**config.mk**
```make
export PLATFORM = ihp-sg13g2
export DESIGN_NAME = stream_serializer
export DESIGN_NICKNAME = d
export VERILOG_FILES = /design/src/rtl/doppio_pkg.sv /design/src/rtl/stream_serializer_word_fifo.sv /design/src/rtl/stream_serializer.sv
export SDC_FILE = /design/constraint.sdc
export NUM_CORES = 1
export LEC_CHECK = 0
export BUFFER_PORTS_ARGS = -buffer_cell sg13g2_buf_2
export CAP_MARGIN = 15
export CELL_PAD_IN_SITES_DETAIL_PLACEMENT = 1
export CELL_PAD_IN_SITES_GLOBAL_PLACEMENT = 1
export CORE_MARGIN = 22
export CORE_UTILIZATION = 51
export CTS_CLUSTER_DIAMETER = 30
export DETAILED_ROUTE_END_ITERATION = 10
export GPL_ROUTABILITY_DRIVEN = 0
export PLACE_DENSITY = 0.8
export SLEW_MARGIN = 20
export SYNTH_ARGS = -nofsm -noshare
export SYNTH_HDL_FRONTEND = slang
export SYNTH_SLANG_ARGS = --single-unit
```
**constraint.sdc**
```tcl
create_clock -name D_CLK -period 1.3 [get_ports D_CLK]
set_input_delay 0 -clock D_CLK [delete_from_list [all_inputs] [get_ports D_CLK]]
set_output_delay 0 -clock D_CLK [all_outputs]
set_load 0.1 [all_outputs]
```
**src/rtl/doppio_pkg.sv**
```systemverilog
// doppio_pkg -- shared definitions for the stream serializer.
//   STREAM_W       : default bits per stream word
//   stream_word_t  : one stream word, bit 0 is the first bit put on the wire
//   ser_state_e    : serializer FSM states (IDLE, SHIFT)
//   ptr_width()    : pointer width for a buffer of n entries (never zero)
package doppio_pkg;

  localparam int STREAM_W = 64;

  typedef logic [0:STREAM_W-1] stream_word_t;

  typedef enum logic {
    IDLE  = 1'b0,
    SHIFT = 1'b1
  } ser_state_e;

  // A one-entry buffer still needs a 1-bit pointer to keep the vectors legal.
  function automatic int ptr_width(input int n);
    return (n > 1) ? $clog2(n) : 1;
  endfunction

endpackage

```
**src/rtl/stream_serializer_word_fifo.sv**
```systemverilog
// word_fifo -- small FIFO of stream words between the upstream stage and the
// serializer. Head word is readable combinationally so the serializer can load
// it on the same edge it pops, keeping words back-to-back on the wire.
// Ports:
//   clk, srst        : clock, synchronous active-high reset (pointers, count)
//   push, push_data  : write push_data at the tail (ignored when full)
//   pop              : drop the head word (ignored when empty)
//   head_data        : current head word
//   count            : number of stored words, 0..DEPTH
//   full, empty      : count == DEPTH, count == 0
module word_fifo
  import doppio_pkg::*;
#(
  parameter int WORD_W = STREAM_W,
  parameter int DEPTH  = 2,
  parameter int CNT_W  = $clog2(DEPTH + 1)
) (
  input  logic              clk,
  input  logic              srst,
  input  logic              push,
  input  logic [0:WORD_W-1] push_data,
  input  logic              pop,
  output logic [0:WORD_W-1] head_data,
  output logic [CNT_W-1:0]  count,
  output logic              full,
  output logic              empty
);

  localparam int PTR_W = ptr_width(DEPTH);

  logic [0:WORD_W-1] mem_q [DEPTH];
  logic [PTR_W-1:0]  wr_ptr_q, wr_ptr_d;
  logic [PTR_W-1:0]  rd_ptr_q, rd_ptr_d;
  logic [CNT_W-1:0]  count_q, count_d;
  logic              do_push, do_pop;

  // Pointers wrap explicitly so non-power-of-two depths stay correct.
  function automatic logic [PTR_W-1:0] next_ptr(input logic [PTR_W-1:0] p);
    return (p == PTR_W'(DEPTH - 1)) ? '0 : p + PTR_W'(1);
  endfunction

  assign full      = (count_q == CNT_W'(DEPTH));
  assign empty     = (count_q == '0);
  assign count     = count_q;
  assign head_data = mem_q[rd_ptr_q];
  assign do_push   = push && !full;
  assign do_pop    = pop && !empty;

  always_comb begin
    wr_ptr_d = wr_ptr_q;
    rd_ptr_d = rd_ptr_q;
    count_d  = count_q;
    if (do_push) begin
      wr_ptr_d = next_ptr(wr_ptr_q);
    end
    if (do_pop) begin
      rd_ptr_d = next_ptr(rd_ptr_q);
    end
    // Simultaneous push and pop leaves the occupancy unchanged.
    case ({do_push, do_pop})
      2'b10:   count_d = count_q + CNT_W'(1);
      2'b01:   count_d = count_q - CNT_W'(1);
      default: count_d = count_q;
    endcase
  end

  always_ff @(posedge clk) begin
    if (srst) begin
      wr_ptr_q <= '0;
      rd_ptr_q <= '0;
      count_q  <= '0;
    end else begin
      wr_ptr_q <= wr_ptr_d;
      rd_ptr_q <= rd_ptr_d;
      count_q  <= count_d;
    end
  end

  // Storage carries no reset; stale entries are unreachable once count is 0.
  always_ff @(posedge clk) begin
    if (do_push) begin
      mem_q[wr_ptr_q] <= push_data;
    end
  end

endmodule

```
**src/rtl/stream_serializer.sv**
```systemverilog
// stream_serializer -- buffers stream words and shifts them out one bit per
// cycle, IN[0] first, with no gap between consecutive buffered words.
// Ports:
//   D_CLK            : clock, all state on the rising edge
//   D_RST            : synchronous active-high reset, overrides everything
//   D_OFF            : pause; freezes the shifter, the buffer keeps accepting
//   IN, IN_VALID     : upstream word and its valid flag
//   IN_READY         : buffer has room this cycle (low during reset)
//   BIT_OUT          : current serial bit (0 while idle)
//   BIT_VALID        : BIT_OUT is consumed at the next edge
//   WORD_DONE        : this cycle carries the last bit of a word
//   LED_0/1/2        : busy, buffer full, toggles once per completed word
module stream_serializer
  import doppio_pkg::*;
#(
  parameter int STREAM_W = doppio_pkg::STREAM_W,
  parameter int DEPTH    = 2
) (
  input  logic                D_CLK,
  input  logic                D_RST,
  input  logic                D_OFF,
  input  logic [0:STREAM_W-1] IN,
  input  logic                IN_VALID,
  output logic                IN_READY,
  output logic                BIT_OUT,
  output logic                BIT_VALID,
  output logic                WORD_DONE,
  output logic                LED_0,
  output logic                LED_1,
  output logic                LED_2
);

  localparam int CNT_W    = $clog2(DEPTH + 1);
  localparam int BITCNT_W = $clog2(STREAM_W);

  ser_state_e          state_q, state_d;
  logic [0:STREAM_W-1] sreg_q, sreg_d;
  logic [BITCNT_W-1:0] bit_cnt_q, bit_cnt_d;
  logic                led2_q, led2_d;

  logic                fifo_push;
  logic                fifo_pop;
  logic [0:STREAM_W-1] fifo_head;
  logic [CNT_W-1:0]    fifo_count;
  logic                fifo_full;
  logic                fifo_empty;
  logic                bit_valid;
  logic                word_done;

  // Ready depends only on occupancy: a full buffer refuses even on a pop edge.
  assign IN_READY  = !D_RST && (fifo_count < CNT_W'(DEPTH));
  assign fifo_push = IN_VALID && IN_READY;

  word_fifo #(
    .WORD_W (STREAM_W),
    .DEPTH  (DEPTH),
    .CNT_W  (CNT_W)
  ) u_word_fifo (
    .clk       (D_CLK),
    .srst      (D_RST),
    .push      (fifo_push),
    .push_data (IN),
    .pop       (fifo_pop),
    .head_data (fifo_head),
    .count     (fifo_count),
    .full      (fifo_full),
    .empty     (fifo_empty)
  );

  always_comb begin
    state_d   = state_q;
    sreg_d    = sreg_q;
    bit_cnt_d = bit_cnt_q;
    led2_d    = led2_q;
    fifo_pop  = 1'b0;
    bit_valid = 1'b0;
    word_done = 1'b0;

    if (state_q == IDLE) begin
      if (!fifo_empty && !D_OFF) begin
        fifo_pop  = 1'b1;
        sreg_d    = fifo_head;
        bit_cnt_d = '0;
        state_d   = SHIFT;
      end
    end else begin
      bit_valid = !D_OFF;
      word_done = bit_valid && (bit_cnt_q == BITCNT_W'(STREAM_W - 1));
      if (bit_valid) begin
        // Index 0 is the MSB of a [0:W-1] vector, so << moves toward bit 0.
        sreg_d    = sreg_q << 1;
        bit_cnt_d = bit_cnt_q + BITCNT_W'(1);
      end
      if (word_done) begin
        led2_d = !led2_q;
        // Chain straight into the next buffered word to avoid a bubble.
        if (!fifo_empty) begin
          fifo_pop  = 1'b1;
          sreg_d    = fifo_head;
          bit_cnt_d = '0;
        end else begin
          state_d = IDLE;
        end
      end
    end
  end

  always_ff @(posedge D_CLK) begin
    if (D_RST) begin
      state_q   <= IDLE;
      sreg_q    <= '0;
      bit_cnt_q <= '0;
      led2_q    <= 1'b0;
    end else begin
      state_q   <= state_d;
      sreg_q    <= sreg_d;
      bit_cnt_q <= bit_cnt_d;
      led2_q    <= led2_d;
    end
  end

  assign BIT_OUT   = (state_q == SHIFT) ? sreg_q[0] : 1'b0;
  assign BIT_VALID = bit_valid;
  assign WORD_DONE = word_done;
  assign LED_0     = (state_q == SHIFT);
  assign LED_1     = fifo_full;
  assign LED_2     = led2_q;

endmodule

```
==> results by group, run 1 <==
Status
  • Status: finished with violations
  • Failing checks: max-fanout violations, negative setup slack

GRT
  • Vias in the first global route: just over 9000
  • Largest net degree at the start of global routing: 17
  • Grt total ovfl: 0
  • Initial antenna violation count: 0
  • Gr usage total: 0.110
  • Global-route wire length before repair: just over 70000 um

Placement
  • Post-Place Cells: between 1000 and 1500
  • Hpwl dp: about 26000 um
  • IO buf count: between 70 and 80
  • Post-placement cell area: 0.0218 sq mm

Timing
  • Fin crit share: 1.07
  • Worst-Margin Slew: 299 ps
  • Final Max Tran Viols: 0
  • RSZ-0062 raised after global routing: yes
  • FMAX: between 700 and 800 MHz
  • Hold WS: a little over 70 ps
  • Fin crit period: 1390 ps
  • Slew headroom: 0.881
  • Setup Total Neg Slack: -924 ps
  • Max-fanout violation count: 1
  • Post-route setup slack: -91.8 ps
  • Final hold vios: 0
  • Final setup fails: 25
  • Worst Clk Skew: slightly below 7 ps

Logic synthesis
  • Xor and xnor fraction of the mapped netlist area: 0.00151
  • Dominant combinational cell family by area after synthesis: multiplexers
  • Biggest area consumer among synthesized cells: dfrbpq_1
  • Yosys cell types: 28
  • Mean Syn Cell Area: about 22 sq um
  • Sequential element share of the synthesized area: 0.523
  • Simple-gate share of the synthesized area: 0.0485
  • Synth top area share: 0.523
  • Mux share of post-synthesis cell area: 0.242
  • Ys Warns: 1
  • Yosys reg bits: 205
  • Ys flop type: dfrbpq_1
  • Cells after synthesis: 881
  • Top cells by area, synth: dfrbpq_1, mux2_1, a221oi_1
  • Complex-gate fraction of the synthesized area: 0.107
  • Cell Area, Synth: ~0.019 sq mm

Route
  • Metal3 WL: between 15000 and 20000 um
  • Vias: between 9000 and 10000
  • Iter 0 DRT Violations: 663
  • TritonRoute pass-1 iters: 5
  • DRC: 0
  • Metal4 wire len: ~4200 um
  • Vias per cell: 6.53
  • DRT antenna net count: 0
  • Total wire length: 54000 um
  • WL/cell: 38.1 um
  • Wl on Metal2: between 30000 and 40000 um

Layout
  • Antenna cells: 0
  • Most common cell after layout, fill and taps aside: mux2_1
  • Fraction of layout cells with a size suffix above 1: 0.234
  • Syn-to-layout area delta: 43.7%
  • Fin cells: about 1400
  • Final Core Density: 0.738
  • Final Instance Area: roughly 0.028 sq mm
  • Fill cell count: ~2000
  • Final net count: ~1400
  • Commonest non-fill, non-tap cells in the layout: mux2_1, tiehi, dfrbpq_1

Worst setup path
  • Worst Path Max Fanout: 7
  • WS Path Type: flop to flop
  • Crit. End Element: flop
  • Critical Path Source Type: flop
  • Critical path startpoint: u_word_fifo.count[1]
  • Worst EP arrival: approximately 1600 ps
  • Req. time, crit path: ~1500 ps
  • Reg-to-Reg Start: u_word_fifo.count[1]

Floorplanning
  • Die X: 238 um
  • Die Area: between 0.05 and 0.06 sq mm
  • Die Span Y: ~240 um
  • # rows: 51
  • Tap Count: 0
  • # IOs: between 70 and 80
  • Starting density of the core: 0.514
  • Core Region: approximately 0.037 sq mm

CTS
  • CTS buffer count: between 70 and 80
  • Clock sinks: approximately 210
  • Root Driver: buf_8
  • H-tree depth: 4
  • CTS tree: built
  • Reg clk slew, reported paths: about 20 ps
  • Clock Tree Buf Depth: 3
  • Worst-Skew Late Latency: a little under 400 ps

Power
  • Sw Share: 0.201
  • Part of the power in the clock network: 0.471
  • P_leak: about 730 nW
  • NetSw: around 0.0055 W
  • Max IR drop VDD: between 10 and 15 mV
  • P_int: approximately 0.022 W
  • Cell Pwr Density: around 1000 mW/mm^2
  • Register share of total power: 0.407
  • Power share of the combinational group: 0.123

Min path
  • Worst min-delay path category: input pin to flop
  • Hold wc startpoint: D_OFF

Flow run
  • Max-Cap Viols: 0
==> layer usage <==
metal | vias to the layer above | GRT usage | share of wire
Metal1 | 4180 | - | -
Metal2 | 4552 | 0.310 | 0.57
Metal3 | 528 | 0.142 | 0.35
Metal4 | 10 | 0.00918 | 0.078
Metal5 | - | 0 | 0.00078
==> power by group through the flow <==
stage               logic [W]  clock network (W)  registers [W]
floorplan             0.00225                  0         0.0108
global placement      0.00269                  0         0.0109
detailed placement    0.00277                  0         0.0110
CTS                   0.00304             0.0126         0.0110
global route          0.00354             0.0131         0.0112
finish                0.00333             0.0128         0.0111
==> final timing paths <==
kind | to | slack (ps) | cells past startpoint
min reg2reg | u_word_fifo.mem_q[1][16] | 310 | 1
max reg2reg | sreg_q[26] | -90 | 5
max | sreg_q[26] | -90 | 5
min | sreg_q[61] | 70 | 4
==> critical path, stage by stage, from the launching register on <==
cell	delay, ps
dfrbpq_2	210
or2_2	200
o21ai_1	250
buf_2	200
buf_1	220
a221oi_1	160
==> stage by stage <==
stage          worst slack [ps]  total power, W
2_1_floorplan              -160          0.0130
3_3_place_gp              -18.3          0.0136
3_5_place_dp              -49.9          0.0138
4_1_cts                    2.67          0.0267
5_1_grt                    -125          0.0278
6_report                  -91.8          0.0272
==> synth_stat cells (3+ instances only) <==
master	n
a21oi_2	60
buf_2	47
dfrbpq_1	205
a221oi_1	64
nor2b_1	3
inv_1	72
buf_1	26
buf_4	5
a21oi_1	14
nor3_1	6
nand3_1	65
nand2b_1	3
nor2_1	12
mux2_1	256
buf_16	6
a21o_1	5
buf_8	6
o21ai_1	6
nand2_1	8
==> sequential cells by signal, summed over array words and instances (netlist names), named ones only <==
name,cells
LED_2,1
u_word_fifo.wr_ptr_q,1
u_word_fifo.mem_q,128
sreg_q,64
u_word_fifo.rd_ptr_q,1
bit_cnt_q,6
u_word_fifo.count,2
LED_0,1
==> cell families (layout without fill, tap and decap cells) <==
kind of cell / Yosys count / count (layout)
flops: 205 / 205
simple gates: 105 / 105
mux: 256 / 256
buf+inv: 162 / 496
other cells: 1 / 205
xor+xnor: 2 / 2
compound gates: 150 / 150
==> timing repair <==
| item | in CTS | in global routing |
|---|---|---|
| pin swaps | 6 | 49 |
| endpoints found under the hold margin | 130 | 0 |
| endpoints found under the setup margin | 87 | 157 |
| hold buffers | 66 | 0 |
| setup buffers | 6 | 21 |
| resized for setup | 21 | 60 |
==> area by class of cell <==
class | count | area, sq um | area share
multi-input cells | 513 | 7700 | 0.279
inverters | 72 | 405 | 0.0147
clock buffers | 88 | 3820 | 0.138
flip-flops and latches | 205 | 10000 | 0.364
repair buffers | 309 | 3960 | 0.144
tie cells | 205 | 1490 | 0.0539
clock inverters | 27 | 172 | 0.00625
Note: power is estimated with default switching activity, not from simulation.
==> run 2: changes to the inputs <==
--- a/config.mk
+++ b/config.mk
@@ -11,7 +11,9 @@
 export CELL_PAD_IN_SITES_GLOBAL_PLACEMENT = 1
 export CORE_MARGIN = 22
 export CORE_UTILIZATION = 51
+export CTS_BUF_LIST = sg13g2_buf_4 sg13g2_buf_8 sg13g2_buf_16
 export CTS_CLUSTER_DIAMETER = 30
+export CTS_CLUSTER_SIZE = 6
 export DETAILED_ROUTE_END_ITERATION = 10
 export GPL_ROUTABILITY_DRIVEN = 0
 export PLACE_DENSITY = 0.8
==> run 2 against run 1 <==
Effect of this change:
- the flow still finishes with violations (max-fanout violations, negative setup slack)
- utilization about the same
- sequential cell count unchanged
- total power increased by 0.41%
- hold slack improved by 96 ps
- highest routed layer unchanged
==> results by group, run 2 (synthesized netlist as in run 1, its figures left out) <==
Route
  • Vias: 9449 (was 9270)
  • TritonRoute pass-1 iters: 5 (unchanged)
  • Metal4 wire len: 4000 um (was 4190 um)
  • DRC: 0 (unchanged)
  • WL/cell: 38.4 um (was 38.1 um)
  • DRT antenna net count: 0 (unchanged)
  • Vias per cell: 6.60 (was 6.53)
  • Iter 0 DRT Violations: 883 (was 663)
  • Total wire length: 54900 um (was 54000 um)
  • Wl on Metal2: 31000 um (was 30700 um)
  • Metal3 WL: 19900 um (was 19000 um)

Min path
  • Hold EP: u_word_fifo.mem_q[1][23] (was sreg_q[61])
  • Hold wc startpoint: IN[40] (was D_OFF)
  • Hold path depth: 3 (was 4)
  • Worst min-delay path category: input pin to flop (unchanged)

Layout
  • Most flop-heavy register: u_word_fifo.mem_q (unchanged)
  • Final Core Density: 0.738 (about the same)
  • Fin cells: 1431 (was 1419)
  • Most common cell after layout, fill and taps aside: mux2_1 (unchanged)
  • Fill cell count: 2001 (was 1981)
  • Top Registers: u_word_fifo.mem_q: 128 flops, sreg_q: 64 flops, bit_cnt_q: 6 flops (unchanged)
  • Largest register FFs: 128 (unchanged)
  • Syn-to-layout area delta: 43.8% (was 43.7%)
  • Final net count: 1458 (was 1449)
  • Fraction of layout cells with a size suffix above 1: 0.235 (was 0.234)
  • Final Instance Area: 0.0276 sq mm (about the same)
  • Antenna cells: 0 (unchanged)
  • Commonest non-fill, non-tap cells in the layout: mux2_1, tiehi, dfrbpq_1 (unchanged)

Power
  • P_leak: 727 nW (was 733 nW)
  • Cell Pwr Density: 988 mW/mm^2 (was 984 mW/mm^2)
  • Max IR drop VDD: 21.0 mV (was 13.1 mV)

Timing
  • FMAX: 720 MHz (was 718 MHz)
  • Post-route setup slack: -89.5 ps (was -91.8 ps)
  • Worst Clk Skew: 7.16 ps (was 6.90 ps)
  • Final hold vios: 0 (unchanged)
  • Slew headroom: 0.876 (was 0.881)
  • Fin crit period: 1390 ps (about the same)
  • Final setup fails: 42 (was 25)
  • Fin crit share: 1.07 (about the same)
  • RSZ-0062 raised after global routing: yes (unchanged)
  • Max-fanout violation count: 1 (unchanged)
  • Setup Total Neg Slack: -1460 ps (was -924 ps)
  • Final Max Tran Viols: 0 (unchanged)
  • Worst-Margin Slew: 311 ps (was 299 ps)

GRT
  • Gr usage total: 0.109 (was 0.110)
  • Initial antenna violation count: 0 (unchanged)
  • Grt total ovfl: 0 (unchanged)
  • Largest net degree at the start of global routing: 17 (unchanged)
  • Vias in the first global route: 9133 (was 9178)
  • Global-route wire length before repair: 71300 um (was 71700 um)

Floorplanning
  • Starting density of the core: 0.514 (unchanged)
  • # rows: 51 (unchanged)
  • Core Region: 0.0374 sq mm (unchanged)
  • Tap Count: 0 (unchanged)
  • # IOs: 75 (unchanged)
  • Die X: 238 um (unchanged)
  • Die Span Y: 238 um (unchanged)
  • Die Area: 0.0567 sq mm (unchanged)

CTS
  • Root Driver: buf_8 (unchanged)
  • Reg clk slew, reported paths: 20 ps (about the same)
  • CTS tree: built (unchanged)
  • H-tree depth: 4 (unchanged)
  • Clock sinks: 205 (unchanged)
  • Worst-Skew Late Latency: 390 ps (about the same)
  • CTS buffer count: 76 (was 75)
  • Clock Tree Buf Depth: 3 (unchanged)

Placement
  • Post-placement cell area: 0.0218 sq mm (unchanged)
  • IO buf count: 74 (unchanged)
  • Post-Place Cells: 1213 (unchanged)
  • Pre-CTS worst setup slack: -49.9 ps (unchanged)
  • Hpwl dp: 26100 um (unchanged)

Worst setup path
  • Max stage delay on crit path: 220 ps (was 250 ps)
  • Reg2reg setup slack: -90 ps (about the same)
  • Slowest-stage cell, CP: a221oi_1 (was o21ai_1)
  • Critical R2R Capture: sreg_q[34] (was sreg_q[26])
  • Crit. End Element: flop (unchanged)
  • Worst Path Max Fanout: 8 (was 7)
  • Critical-path cell list: nand4_1 -> o21ai_1 -> buf_2 -> buf_8 -> buf_16 -> a21oi_2 -> a221oi_1 (was or2_2 -> o21ai_1 -> buf_2 -> buf_1 -> a221oi_1)
  • Req. time, crit path: 1520 ps (was 1540 ps)
  • Critical Path Source Type: flop (unchanged)
  • FF-to-FF path depth: 7 (was 5)
  • Worst EP arrival: 1610 ps (was 1630 ps)
  • Reg-to-Reg Start: bit_cnt_q[3] (was u_word_fifo.count[1])
  • WS Path Type: flop to flop (unchanged)

Flow run
  • Max-Cap Viols: 0 (unchanged)

Status
  • Status: finished with violations (unchanged)
  • Failing checks: max-fanout violations, negative setup slack (unchanged)
## run 2: cell types whose count changed in the layout (fill, tap and decap cells not counted), moves of 2 or more
cell | before | now
buf_16 | 87 | 85
dfrbpq_2 | 3 | 7
buf_2 | 102 | 105
dfrbpq_1 | 202 | 198
buf_1 | 84 | 92
a21oi_2 | 61 | 64
buf_8 | 42 | 40
inv_1 | 86 | 90
a21oi_1 | 13 | 10
## run 2: critical path, delay by kind of cell (launching register included)
kind | cells | cell delay, ps
buf+inv | 3 | 330
simple gates | 1 | 210
flops | 1 | 200
compound gates | 3 | 470
## run 2: cell type report
type	instances	area (sq um)	share of cell area
flip-flops and latches	205	10100	0.364
multi-input cells	513	7710	0.279
repair buffers	317	3920	0.142
clock buffers	89	3840	0.139
tie cells	205	1490	0.0539
inverters	72	405	0.0147
clock inverters	30	187	0.00677
## run 2: how the worst max path moves through the flow
stage / startpoint / end / slack [ps] / cells past startpoint
3_3_place_gp: bit_cnt_q[3] / sreg_q[26] / -20 / 6
2_1_floorplan: LED_0 / LED_2 / -160 / 6
4_1_cts: bit_cnt_q[1] / sreg_q[27] / -5 / 7
3_5_place_dp: bit_cnt_q[3] / sreg_q[26] / -50 / 6
6_report: bit_cnt_q[3] / sreg_q[34] / -90 / 7
5_1_grt: bit_cnt_q[3] / sreg_q[25] / -170 / 8
## run 2: per-stage QoR
stage / power, W / hold WS [ps]
final: 0.0273 / 168
after detailed placement: 0.0138 / 199
after floorplan: 0.0130 / 129
after global routing: 0.0279 / 133
after CTS: 0.0268 / 141
after global placement: 0.0136 / 196
## run 2: repair_timing
item	in CTS	in global routing
endpoints found under the hold margin	131	0
setup buffers	5	28
hold buffers	67	0
endpoints found under the setup margin	47	148
pin swaps	7	35
resized for setup	12	63
## run 2: layer usage
metal,track usage,up-vias,share of wire
Metal3,0.141,512,0.36
Metal2,0.308,4730,0.56
Metal1,-,4203,-
Metal4,0.00474,4,0.073
Metal5,0,-,0.00036
## run 2: where the power goes
group	internal (W)	switching [W]
registers	0.0104	0.000636
logic	0.00184	0.00150
clock network	0.00950	0.00338
